<file path="config.mk">
export PLATFORM = ihp-sg13g2
export DESIGN_NAME = div_iter_unit
export DESIGN_NICKNAME = d
export VERILOG_FILES = /design/src/rtl/div_iter_pkg.sv /design/src/rtl/div_iter_step.sv /design/src/rtl/div_iter_unit.sv
export SDC_FILE = /design/constraint.sdc
export NUM_CORES = 1
export LEC_CHECK = 0
export BUFFER_PORTS_ARGS = -buffer_cell sg13g2_buf_2
export CORE_UTILIZATION = 45
export DETAILED_ROUTE_END_ITERATION = 7
export RECOVER_POWER = 50
export SLEW_MARGIN = 20
export SYNTH_ARGS = -nofsm -noshare
export SYNTH_HDL_FRONTEND = slang
export SYNTH_HIERARCHICAL = 1
export SYNTH_SLANG_ARGS = --single-unit
export TNS_END_PERCENT = 50
</file>
<file path="constraint.sdc">
create_clock -name clk -period 2.6 [get_ports clk]
set_input_delay 0.65 -clock clk [delete_from_list [all_inputs] [get_ports clk]]
set_output_delay 0.65 -clock clk [all_outputs]
set_load 0.02 [all_outputs]
</file>
<file path="src/rtl/div_iter_pkg.sv">
// Shared constants for the iterative divider and its HI/LO consumer.
// Optional early-out build is selected with DIV_ITER_EARLY_OUT_EN.
package div_iter_pkg;

  localparam int DIV_DATA_W      = 32;
  localparam int DIV_ITER_CYCLES = DIV_DATA_W;

  localparam logic [DIV_DATA_W-1:0] DIV_ZERO_QUOTIENT = '1;

  // div_result slicing: quotient -> LO, remainder -> HI
  localparam int DIV_QUO_MSB = 2*DIV_DATA_W-1;
  localparam int DIV_QUO_LSB = DIV_DATA_W;
  localparam int DIV_REM_MSB = DIV_DATA_W-1;
  localparam int DIV_REM_LSB = 0;

  typedef enum logic [1:0] {
    ST_IDLE = 2'd0,
    ST_CALC = 2'd1,
    ST_SIGN = 2'd2,
    ST_DONE = 2'd3
  } div_state_t;

endpackage

</file>
<file path="src/rtl/div_iter_step.sv">
// One combinational restoring-division step on magnitudes.
module div_iter_step #(
  parameter int W = 32
) (
  input  logic [W-1:0] rem,
  input  logic [W-1:0] quo,
  input  logic [W-1:0] divisor,
  output logic [W-1:0] rem_next,
  output logic [W-1:0] quo_next
);

  logic [W:0] rem_sh;
  logic       ge;

  // Shifted remainder can reach 2^W, so the compare carries the extra bit;
  // the subtraction result always fits back into W bits.
  assign rem_sh   = {rem, quo[W-1]};
  assign ge       = rem_sh >= {1'b0, divisor};
  assign rem_next = ge ? (rem_sh[W-1:0] - divisor) : rem_sh[W-1:0];
  assign quo_next = {quo[W-2:0], ge};

endmodule

</file>
<file path="src/rtl/div_iter_unit.sv">
// Multi-cycle radix-2 restoring DIV/DIVU unit with flush cancel.
// Define DIV_ITER_EARLY_OUT_EN to skip iteration for trivial quotients.
//
// state | meaning
// IDLE  | waiting for div_start
// CALC  | one restoring step per clock, DATA_W steps
// SIGN  | sign fix-up, load div_result
// DONE  | div_out_valid pulse
module div_iter_unit
  import div_iter_pkg::*;
#(
  parameter int DATA_W = DIV_DATA_W
) (
  input  logic                clk,
  input  logic                resetn,
  input  logic                div_start,
  input  logic                div_signed,
  input  logic [DATA_W-1:0]   div_dividend,
  input  logic [DATA_W-1:0]   div_divisor,
  input  logic                div_flush,
  output logic                div_busy,
  output logic                div_out_valid,
  output logic [2*DATA_W-1:0] div_result
);

  localparam int CNT_W = $clog2(DATA_W);

  div_state_t          state_q, state_d;
  logic [CNT_W-1:0]    cnt_q;
  logic [DATA_W-1:0]   rem_q, quo_q, dvs_q;
  logic                neg_quo_q, neg_rem_q, div_zero_q;
  logic [2*DATA_W-1:0] result_q;

  logic [DATA_W-1:0]   dvd_abs, dvs_abs, rem_nx, quo_nx, quo_fin, rem_fin;
  logic                accept, early_out, last_step;

  assign dvd_abs   = (div_signed && div_dividend[DATA_W-1]) ? -div_dividend : div_dividend;
  assign dvs_abs   = (div_signed && div_divisor[DATA_W-1])  ? -div_divisor  : div_divisor;
  assign last_step = cnt_q == CNT_W'(DATA_W-1);

`ifdef DIV_ITER_EARLY_OUT_EN
  assign early_out = (div_divisor == '0) || (dvd_abs < dvs_abs);
`else
  assign early_out = 1'b0;
`endif

  div_iter_step #(.W(DATA_W)) u_step (
    .rem      (rem_q),
    .quo      (quo_q),
    .divisor  (dvs_q),
    .rem_next (rem_nx),
    .quo_next (quo_nx)
  );

  // Divide by zero keeps the all-ones quotient regardless of operand signs.
  assign quo_fin = div_zero_q ? '1 : (neg_quo_q ? -quo_q : quo_q);
  assign rem_fin = neg_rem_q ? -rem_q : rem_q;

  always_ff @(posedge clk or negedge resetn) begin
    if (!resetn) state_q <= ST_IDLE;
    else         state_q <= state_d;
  end

  always_comb begin
    state_d       = state_q;
    accept        = 1'b0;
    div_busy      = (state_q != ST_IDLE);
    div_out_valid = 1'b0;
    case (state_q)
      ST_IDLE: begin
        if (div_start && !div_flush) begin
          accept  = 1'b1;
          state_d = early_out ? ST_SIGN : ST_CALC;
        end
      end
      ST_CALC: begin
        if (div_flush)      state_d = ST_IDLE;
        else if (last_step) state_d = ST_SIGN;
      end
      ST_SIGN: state_d = div_flush ? ST_IDLE : ST_DONE;
      ST_DONE: begin
        state_d       = ST_IDLE;
        div_out_valid = ~div_flush;
      end
      default: state_d = ST_IDLE;
    endcase
  end

  always_ff @(posedge clk or negedge resetn) begin
    if (!resetn) begin
      cnt_q      <= '0;
      rem_q      <= '0;
      quo_q      <= '0;
      dvs_q      <= '0;
      neg_quo_q  <= 1'b0;
      neg_rem_q  <= 1'b0;
      div_zero_q <= 1'b0;
      result_q   <= '0;
    end else begin
      if (accept) begin
        cnt_q      <= '0;
        rem_q      <= early_out ? dvd_abs : '0;
        quo_q      <= early_out ? '0 : dvd_abs;
        dvs_q      <= dvs_abs;
        neg_quo_q  <= div_signed & (div_dividend[DATA_W-1] ^ div_divisor[DATA_W-1]);
        neg_rem_q  <= div_signed & div_dividend[DATA_W-1];
        div_zero_q <= (div_divisor == '0);
      end else if (state_q == ST_CALC) begin
        cnt_q <= cnt_q + 1'b1;
        rem_q <= rem_nx;
        quo_q <= quo_nx;
      end
      if (state_q == ST_SIGN && !div_flush)
        result_q <= {quo_fin, rem_fin};
    end
  end

  assign div_result = result_q;

endmodule

</file>
<file path="ihp-sg13g2_excerpts/config.mk">
# From ihp-sg13g2/config.mk (excerpt)
# A value set with ?= is a default, which the design's own settings replace.
export DONT_USE_CELLS += \
sg13g2_lgcp_1 \
sg13g2_sighold \
sg13g2_slgcp_1 \
sg13g2_dfrbp_2
export IO_PLACER_V ?= Metal2
export IO_PLACER_H ?= Metal3
export CORE_MARGIN ?= 17.5
export PLACE_DENSITY ?= 0.65
export MIN_ROUTING_LAYER    ?= Metal2
export MAX_ROUTING_LAYER    ?= Metal5
</file>
<file path="ihp-sg13g2_excerpts/tech.lef">
# From ihp-sg13g2/lef/sg13g2_tech.lef (excerpt)
LAYER Metal1
  TYPE ROUTING ;
  DIRECTION HORIZONTAL ;
  PITCH 0.42 ;
  WIDTH 0.16 ;
END Metal1
LAYER Metal2
  TYPE ROUTING ;
  DIRECTION VERTICAL ;
  PITCH 0.48 ;
  WIDTH 0.20 ;
END Metal2
LAYER Metal3
  TYPE ROUTING ;
  DIRECTION HORIZONTAL ;
  PITCH 0.42 ;
  WIDTH 0.20 ;
END Metal3
LAYER Metal4
  TYPE ROUTING ;
  DIRECTION VERTICAL ;
  PITCH 0.48 ;
  WIDTH 0.20 ;
END Metal4
LAYER Metal5
  TYPE ROUTING ;
  DIRECTION HORIZONTAL ;
  PITCH 0.42 ;
  WIDTH 0.20 ;
END Metal5
# From ihp-sg13g2/lef/sg13g2_stdcell.lef (excerpt)
SITE CoreSite
  CLASS CORE ;
  SIZE 0.48 BY 3.78 ;
END CoreSite
</file>
<file path="ihp-sg13g2_excerpts/setRC.tcl">
# From ihp-sg13g2/setRC.tcl (excerpt)
# kohm/um and pF/um, for estimates until the routed wires are extracted.
set_layer_rc -layer Metal2 -resistance 2.53519E-03 -capacitance 1.69121E-04
set_layer_rc -layer Metal3 -resistance 1.54329E-03 -capacitance 1.82832E-04
set_layer_rc -layer Metal4 -resistance 6.31424E-04 -capacitance 1.66454E-04
set_layer_rc -layer Metal5 -resistance 6.84051E-04 -capacitance 8.57431E-05
set_wire_rc -signal -resistance 2.07259E-03 -capacitance 1.73072E-04
set_wire_rc -clock -resistance 2.48603E-03 -capacitance 1.44812E-04
</file>
<file path="ihp-sg13g2_excerpts/cells.lib">
/* Excerpt of the cell library that the flow read, with its values unchanged. It holds, for a
   selection of cell families, the type with the most instances after synthesis of run 1. It also
   covers part of the worst setup path after synthesis of run 1. Delay tables are given for some
   arcs of that path, cut to the rows and columns near its slews and loads. Other cells, attributes
   and tables are omitted. */
/* ihp-sg13g2/lib/sg13g2_stdcell_typ_1p20V_25C.lib */
library (sg13g2_stdcell_typ_1p20V_25C) {
  delay_model : table_lookup;
  capacitive_load_unit (1,pf);
  leakage_power_unit : "1pW";
  time_unit : "1ns";
  voltage_unit : "1V";
  nom_temperature : 25;
  nom_voltage : 1.2;
  operating_conditions (sg13g2_stdcell_typ_1p20V_25C) {
    process : 1;
    temperature : 25;
    voltage : 1.2;
  }
  lu_table_template (TIMING_DELAY_7x7ds1) {
    variable_1 : input_net_transition;
    variable_2 : total_output_net_capacitance;
  }
  cell (sg13g2_and4_2) {
    area : 16.3296;
    pin (X) {
      direction : "output";
      function : "(A*B*C*D)";
      timing () {
        related_pin : "D";
        timing_sense : positive_unate;
        timing_type : combinational;
        cell_rise (TIMING_DELAY_7x7ds1) {
          index_1 ("0.0186, 0.0966, 0.174");
          index_2 ("0.001, 0.0468");
          values ( \
            "0.16799, 0.266941", \
            "0.1966, 0.295924", \
            "0.218312, 0.318436" \
          );
        }
      }
    }
    pin (A) {
      direction : "input";
      capacitance : 0.00237367;
    }
    pin (B) {
      direction : "input";
      capacitance : 0.00249258;
    }
    pin (C) {
      direction : "input";
      capacitance : 0.00249039;
    }
    pin (D) {
      direction : "input";
      capacitance : 0.0024971;
    }
  }
  cell (sg13g2_buf_1) {
    area : 7.2576;
    cell_leakage_power : 110.317;
    pin (X) {
      direction : "output";
      function : "A";
    }
    pin (A) {
      direction : "input";
      capacitance : 0.00226339;
    }
  }
  cell (sg13g2_buf_4) {
    area : 14.5152;
    pin (X) {
      direction : "output";
      function : "A";
      timing () {
        related_pin : "A";
        timing_sense : positive_unate;
        timing_type : combinational;
        cell_rise (TIMING_DELAY_7x7ds1) {
          index_1 ("0.0186, 0.0966, 0.174");
          index_2 ("0.001, 0.0936");
          values ( \
            "0.0708627, 0.146472", \
            "0.112562, 0.189354", \
            "0.142069, 0.221334" \
          );
        }
      }
    }
    pin (A) {
      direction : "input";
      capacitance : 0.00370215;
    }
  }
  cell (sg13g2_dfrbpq_1) {
    area : 48.9888;
    cell_leakage_power : 510.516;
    pin (Q) {
      direction : "output";
      function : "IQ";
    }
    pin (CLK) {
      direction : "input";
      capacitance : 0.00276968;
    }
    pin (D) {
      direction : "input";
      capacitance : 0.00141962;
    }
    pin (RESET_B) {
      direction : "input";
      capacitance : 0.00508666;
    }
    ff (IQ,IQN) {
      clear : "RESET_B'";
      clocked_on : "CLK";
      next_state : "D";
    }
  }
  cell (sg13g2_nand2_1) {
    area : 7.2576;
    cell_leakage_power : 81.2456;
    pin (Y) {
      direction : "output";
      function : "!(A*B)";
    }
    pin (A) {
      direction : "input";
      capacitance : 0.00288593;
    }
    pin (B) {
      direction : "input";
      capacitance : 0.00297812;
    }
  }
  cell (sg13g2_nand3_1) {
    area : 9.072;
    pin (Y) {
      direction : "output";
      function : "!(A*B*C)";
      timing () {
        related_pin : "A";
        timing_sense : negative_unate;
        timing_type : combinational;
        cell_fall (TIMING_DELAY_7x7ds1) {
          index_1 ("0.0186, 0.0966, 0.174");
          index_2 ("0.001, 0.0234");
          values ( \
            "0.0439296, 0.180243", \
            "0.0694206, 0.217081", \
            "0.0856332, 0.252329" \
          );
        }
      }
    }
    pin (A) {
      direction : "input";
      capacitance : 0.00287977;
    }
    pin (B) {
      direction : "input";
      capacitance : 0.00300949;
    }
    pin (C) {
      direction : "input";
      capacitance : 0.00297917;
    }
  }
  cell (sg13g2_o21ai_1) {
    area : 9.072;
    cell_leakage_power : 126.64;
    pin (Y) {
      direction : "output";
      function : "!((A1+A2)*B1)";
      timing () {
        related_pin : "A1";
        timing_sense : negative_unate;
        timing_type : combinational;
        cell_rise (TIMING_DELAY_7x7ds1) {
          index_1 ("0.0186, 0.0966, 0.174");
          index_2 ("0.001, 0.0234");
          values ( \
            "0.0668415, 0.223627", \
            "0.0953483, 0.256032", \
            "0.113884, 0.283765" \
          );
        }
      }
    }
    pin (A1) {
      direction : "input";
      capacitance : 0.00337155;
    }
    pin (A2) {
      direction : "input";
      capacitance : 0.0033406;
    }
    pin (B1) {
      direction : "input";
      capacitance : 0.00320963;
    }
  }
}
</file>
* The excerpt's cells in the synthesized netlist of run 1
Cells by type:
- dfrbpq_1 | number 170, area 8328.1 um2
- o21ai_1 | number 152, area 1378.9 um2
- nand2_1 | number 147, area 1066.9 um2
- nand3_1 | number 138, area 1251.9 um2
- buf_1 | number 123, area 892.7 um2
- buf_4 | number 7, area 101.6 um2
- and4_2 | number 3, area 49.0 um2
- other types (32) | number 987, area 10749.4 um2
- total | number 1727, area 23818.5 um2

* Slew, load and delay along the worst setup path after synthesis of run 1
Ideal clock, no wire load.
Launch: kind register -> register, clock arrival at the launching flip-flop 0.0000 ns
Arcs:
- dfrbpq_1 | pins CLK->Q, edges rise->fall, input transition 0.0000 ns, load 0.0311 pF, arc delay 0.2173 ns
- buf_16 | pins A->X, edges fall->fall, input transition 0.1017 ns, load 0.0224 pF, arc delay 0.1057 ns
- xor2_1 | pins B->X, edges fall->fall, input transition 0.0231 ns, load 0.0088 pF, arc delay 0.1039 ns
- nor4_2 | pins B->Y, edges fall->rise, input transition 0.0712 ns, load 0.0120 pF, arc delay 0.1898 ns
- nand3_1 | pins A->Y, edges rise->fall, input transition 0.1638 ns, load 0.0058 pF, arc delay 0.1190 ns
- a221oi_1 | pins C1->Y, edges fall->rise, input transition 0.0954 ns, load 0.0056 pF, arc delay 0.1235 ns
- or4_1 | pins A->X, edges rise->rise, input transition 0.1397 ns, load 0.0039 pF, arc delay 0.1362 ns
- buf_4 | pins A->X, edges rise->rise, input transition 0.0328 ns, load 0.0171 pF, arc delay 0.0916 ns
- o21ai_1 | pins A2->Y, edges rise->fall, input transition 0.0350 ns, load 0.0142 pF, arc delay 0.1013 ns
- nand4_1 | pins A->Y, edges fall->rise, input transition 0.1032 ns, load 0.0026 pF, arc delay 0.0594 ns
- and4_2 | pins D->X, edges rise->rise, input transition 0.0527 ns, load 0.0116 pF, arc delay 0.2033 ns
- a21o_2 | pins A1->X, edges rise->rise, input transition 0.0587 ns, load 0.0173 pF, arc delay 0.1334 ns
- buf_16 | pins A->X, edges rise->rise, input transition 0.0531 ns, load 0.0584 pF, arc delay 0.0841 ns
- buf_16 | pins A->X, edges rise->rise, input transition 0.0299 ns, load 0.0311 pF, arc delay 0.0674 ns
- a21oi_1 | pins A2->Y, edges rise->fall, input transition 0.0222 ns, load 0.0054 pF, arc delay 0.0635 ns
- nor4_2 | pins D->Y, edges fall->rise, input transition 0.0528 ns, load 0.0029 pF, arc delay 0.0846 ns
- inv_1 | pins A->Y, edges rise->fall, input transition 0.0901 ns, load 0.0033 pF, arc delay 0.0458 ns
- o21ai_1 | pins A1->Y, edges fall->rise, input transition 0.0304 ns, load 0.0014 pF, arc delay 0.0740 ns
At the end point: data arrival time 2.0037 ns, data required time 2.4699 ns, slack 0.4662 ns

==> results of run 1 <==
-- sequential cells by signal (all words and copies together), names as in the netlist --
name	flops
cnt_q	5
div_result	64
div_zero_q	1
dvs_q	32
neg_quo_q	1
neg_rem_q	1
quo_q	32
rem_q	32
state_q	2
-- worst max-delay path, delay by kind of cell, from the launching register on --
kind | cells | cell delay [ns]
compound gates | 4 | 0.59
xor+xnor | 2 | 0.24
buf+inv | 2 | 0.20
flops | 1 | 0.27
simple gates | 6 | 0.98
-- where the power goes --
part | total [uW] | switching [uW] | internal [uW]
clock network | 2750 | 911 | 1840
registers | 4640 | 439 | 4200
logic | 3590 | 2070 | 1520
total | 11000 | 3420 | 7560
-- cells by family (layout without fill, tap and decap cells) --
group | after synthesis | after routing | share of synthesized area (%)
compound gates | 279 | 279 | 11.4
buf+inv | 280 | 501 | 9.36
mux | 57 | 57 | 4.34
simple gates | 807 | 807 | 31.7
xor+xnor | 134 | 134 | 8.17
flops | 170 | 170 | 35.0
-- per-layer routing --
metal	vias up	GRT usage (%)	part of all wire, %
Metal1	6524	-	-
Metal2	5804	22.3	49
Metal3	324	17.0	48
Metal4	2	0.190	3.0
Metal5	-	0	0.0038
-- cell usage in the layout (no fill, tap or decap), types with 33 or more instances in the layout --
cell type,instances
nand2_1,147
xnor2_1,75
xor2_1,59
nor4_1,56
a21oi_1,71
nand4_1,42
nand3_1,138
nor2b_1,37
nand2b_1,43
dfrbpq_1,170
nor3_1,92
nor2_1,107
inv_1,116
buf_1,221
mux2_1,57
buf_2,114
buf_8,33
o21ai_1,152
-- what timing repair did --
action / 4_1_cts / 5_1_grt
gates resized for setup: 0 / 1
hold buffers: 0 / 0
setup buffers: 0 / 3
endpoints found under the setup margin: 0 / 19
endpoints found under the hold margin: 0 / 0
-- worst paths after layout --
kind	endpoint	from	cells past startpoint
worst max-delay path	rem_q[14]	rem_q[12]	14
worst min-delay path	div_result[2]	div_result[2]	2
worst max register to register	rem_q[14]	rem_q[12]	14
worst min register to register	div_result[2]	div_result[2]	2
max in group asynchronous	div_result[3]	resetn	4
min in group asynchronous	quo_q[17]	resetn	1
-- cell usage after synthesis (27+ instances only) --
library cell  instances
inv_1               106
buf_1               123
xor2_1               59
nor2b_1              37
nor4_1               56
o21ai_1             152
dfrbpq_1            170
nand2b_1             43
mux2_1               57
a21oi_1              71
nor2_1              107
and2_1               27
nand4_1              42
nand2_1             147
nor3_1               91
buf_2                31
nand3_1             138
xnor2_1              75
-- layout make-up --
| class | instances | area (um2) |
|---|---|---|
| Sequential cell | 170 | 8330 |
| Inverter | 107 | 584 |
| Clock buffer | 49 | 1500 |
| Timing Repair Buffer | 335 | 2640 |
| Clock inverter | 10 | 54.4 |
| Fill cell | 3126 | 25700 |
| Multi-Input combinational cell | 1277 | 13300 |
-- through the flow --
| step | cells | power (uW) |
|---|---|---|
| 5_1_grt | 1948 | 11600 |
| 6_report | 1948 | 11000 |
| 3_3_place_gp | 1886 | 8140 |
| 3_5_place_dp | 1886 | 8200 |
| 2_1_floorplan | 1727 | 7540 |
| 4_1_cts | 1945 | 11000 |
==> results.yml, run 1 <==
timing:
  finalMaxSlewViolations: 0
  finalWorstSetupSlack_ns: 0.190
  period_share_pct: 92.7
  max-slew-margin-rel_pct: 70.4
  clock_skew_ns: 0.00743
  worst_pin_slew_ns: 0.741
  hold_viol: 0
  fin_tns_setup_ns: 0
  hold_slack_ns: 0.279
  fin_crit_ns: 2.41
  rsz0062_at_grt: "no"
  setup_viol: 0
  drv_fanout: 1
  max_freq_mhz: 415
synth:
  netlist_instances: 1727
  ys.flop_type: "dfrbpq_1"
  syn_area_per_cell_um2: 13.8
  synthTopCellsByArea: "dfrbpq_1 (35%), o21ai_1 (5.8%), nand3_1 (5.3%)"
  syn-num-nets: 1796
  synth_cell_types: 39
  ys_seq_area_share_pct: 35.0
  netlist.area_leader.share_pct: 35.0
  ys_warn_count: 4
  ys_seq_elements: 170
  syn-cell-area_um2: 23800
  synth_area_leader_cell: "dfrbpq_1"
power:
  p_leak_uw: 1.72
  max-vdd-ir-drop_uv: 14400
  p_per_area_nw_per_um2: 416
floorplanning:
  io_pins: 135
  die_height_um: 265
  dieWidth_um: 265
  core-area_um2: 52000
  nWellTaps: 0
  rows: 60
  start_util_pct: 45.8
  die_area_um2: 70300
placement:
  dp_hpwl_um: 42200
  io_buffers: 134
  pre_cts_slack_ns: 0.137
  place_congestion: 0.533
  dpl-instance-area_um2: 24800
routing:
  wl_metal2_um: 25800
  finalWirelength_um: 52500
  wire_per_inst_um: 26.9
  drc_errors: 0
  viasPerCell: 6.50
  firstDrtPassIters: 5
  drt_iter0_drc: 691
  wl_metal4_um: 1560
  dr_wl_metal3_um: 25000
  vias: 12700
  ant_nets: 0
run_status:
  status: "finished with violations"
  violations: "fanout limit"
cts:
  htree_num_levels: 5
  clkSinkCount: 170
  clkLatencyLatePin_ns: 0.38
  numCtsBuffers: 49
  clockRootBuffer: "buf_8"
  cts_buffer_depth: 3
  cts_tree: "done"
  clkTransAtPathRegs_ns: 0.03
layout:
  syn2layout_area_growth_pct: 10.7
  nNetsFinal: 2009
  final_area_um2: 26400
  utilization_pct: 50.7
  n_antenna_cell: 0
  drive_gt1_share_pct: 9.80
flow_run:
  cap_violations: 0
global_routing:
  overflow: 0
  grt_max_degree: 17
  grt_pass1_vias: 12600
  grt_antenna_before_repair: 0
  grt_usage_pct: 9.75
  grt_pass1_wl_um: 82100
setup_path:
  critPathKind: "reg2reg"
  cp.arrival_ns: 2.66
  worstPathRequired_ns: 2.85
  path_max_fanout: 7
  r2r_slack_ns: 0.19
  crit_path_end_kind: "flop"
  startpoint_type: "flop"
  cp_slowest_stage_delay_ns: 0.27
  slowest_stage: "dfrbpq_1"
  crit_chain: "xor2_1, nor4_2, nand3_1, a221oi_1, or4_1, o21ai_1, nand4_1, and4_2, a21o_2, buf_1, nand3_1, xnor2_1, inv_1, o21ai_1"
min_path:
  hold_class: "reg2reg"
No activity file was read; power rests on OpenSTA's default activity.
==> inputs of run 2 (changes only) <==
Settings changed: CORE_MARGIN set to 22, SKIP_CTS_REPAIR_TIMING set to 1.
==> run 2 against run 1 <==
Compared with the run above:
- the run still ends with fanout limit unresolved
- first-iteration DRC count fell by 12%
- combinational power barely moved
- critical path depth stayed put
- utilization decreased by 0.12 points
- register-to-register slack improved by 0.05 ns
- sequential share of layout area hardly changed
- die area up 6.9%
- global-route usage down 0.65 points
- via count fell by 0.73%
- count of clock-buffer cells in the layout unchanged
- largest power group unchanged
==> results.yml, run 2 (synthesis results as in run 1) <==
layout:
  num-fill-cells: 3127
  n_antenna_cell: 0
  drive_gt1_share_pct: 10.2
  syn2layout_area_growth_pct: 10.6
  final_area_um2: 26400
  utilization_pct: 50.5
  largest_reg_flops: 64
  nNetsFinal: 2004
  layout_common_cells: "buf_1 (210), dfrbpq_1 (169), o21ai_1 (152), nand2_1 (147), nand3_1 (138)"
  final_common_cell: "buf_1"
power:
  p_per_area_nw_per_um2: 416
  max-vdd-ir-drop_uv: 12900
  p_leak_uw: 1.73
setup_path:
  worstPathRequired_ns: 2.84
  crit_path_end_kind: "flop"
  cp_slowest_stage_delay_ns: 0.24
  path_max_fanout: 8
  reg2reg_to: "rem_q[26]"
  critPathKind: "reg2reg"
  reg2reg_from: "dvs_q[24]"
  cp-startpoint: "dvs_q[24]"
  path_common_cell: "nand4_1"
  cp.arrival_ns: 2.61
  cp.buffers_inverters: 2
  startpoint_type: "flop"
  crit_chain: "nor2b_1, nor4_1, nand4_1, nor4_2, and2_1, a22oi_1, nand4_1, and4_2, a21o_2, buf_1, nand3_1, xnor2_1, inv_1, o21ai_1"
  cp.depth: 14
  r2r_slack_ns: 0.24
  slowest_stage: "dfrbpq_1"
  crit_family: "simple AND/OR/NAND/NOR gates"
  cp-endpoint: "rem_q[26]"
  r2r_cells: 14
routing:
  finalWirelength_um: 53100
  firstDrtPassIters: 4
  drc_errors: 0
  drt_iter0_drc: 608
  wire_per_inst_um: 27.3
  vias: 12600
  ant_nets: 0
  viasPerCell: 6.46
cts:
  numCtsBuffers: 49
  clkLatencyLatePin_ns: 0.38
  clockRootBuffer: "buf_8"
  clkTransAtPathRegs_ns: 0.03
  clkSinkCount: 170
  cts_buffer_depth: 3
  cts_tree: "done"
  htree_num_levels: 5
timing:
  worst_pin_slew_ns: 0.726
  fin_crit_ns: 2.36
  finalMaxSlewViolations: 0
  max-slew-margin-rel_pct: 71.0
  finalWorstSetupSlack_ns: 0.236
  clock_skew_ns: 0.00981
  drv_fanout: 1
  max_freq_mhz: 423
  hold_slack_ns: 0.277
  fin_tns_setup_ns: 0
  hold_viol: 0
  setup_viol: 0
  rsz0062_at_grt: "no"
  period_share_pct: 90.9
floorplanning:
  die_area_um2: 75100
  rows: 60
  io_pins: 135
  die_height_um: 274
  core-area_um2: 52100
  dieWidth_um: 274
  nWellTaps: 0
  start_util_pct: 45.7
run_status:
  violations: "fanout limit"
  status: "finished with violations"
placement:
  io_buffers: 134
  dpl-instance-area_um2: 24800
  dp_hpwl_um: 42600
  pre_cts_slack_ns: 0.140
  place_congestion: 0.551
global_routing:
  grt_usage_pct: 9.10
  grt_antenna_before_repair: 0
  grt_pass1_vias: 12500
  grt_pass1_wl_um: 82100
  grt_max_degree: 17
  overflow: 0
min_path:
  hold_class: "reg2reg"
  hold_start: "div_result[1]"
flow_run:
  cap_violations: 0
-- run 2: cell types whose count changed in the layout (fill, tap and decap cells not counted) --
cell / delta
buf_1: -11
buf_2: +5
buf_4: +1
dfrbpq_1: -1
dfrbpq_2: +1
nor4_1: -1
nor4_2: +1
-- run 2: report_power, final --
| part | internal (uW) | switching, uW |
|---|---|---|
| Clock | 1840 | 913 |
| Combinational | 1520 | 2060 |
| Sequential | 4200 | 435 |
| Total | 7560 | 3410 |
-- run 2: worst min path at each step --
stage	to	cells past startpoint
detailed placement	div_result[1]	2
floorplan	dvs_q[4]	2
global placement	div_result[3]	2
CTS	div_result[1]	2
finish	div_result[1]	2
global route	div_result[3]	2
-- run 2: tightest hold or removal path, delay by kind of cell (launching register included) --
kind            cells  cell delay [ns]
simple gates        1             0.03
compound gates      1             0.04
flops               1             0.17
-- run 2: routing by layer --
metal	routed length, um	GRT usage (%)	vias up	share of wire [%]
Metal3	26200	16.2	237	49
Metal4	1230	0.154	2	2.3
Metal5	6	0	-	0.011
Metal1	-	-	6491	-
Metal2	25600	20.4	5831	48
-- run 2: per-stage QoR --
step	std cells	power, uW
floorplan	1727	7540
global placement	1880	8150
detailed placement	1880	8190
CTS	1939	11000
global route	1943	11600
finish	1943	11000
-- run 2: layout make-up --
cell class                      count  area, um2  share of cell area, %
Clock buffer                       49       1500                   5.71
Clock inverter                     10       54.4                  0.207
Sequential cell                   170       8330                   31.6
Multi-Input combinational cell   1277      13300                   50.3
Inverter                          107        584                   2.22
Timing Repair Buffer              330       2620                   9.93
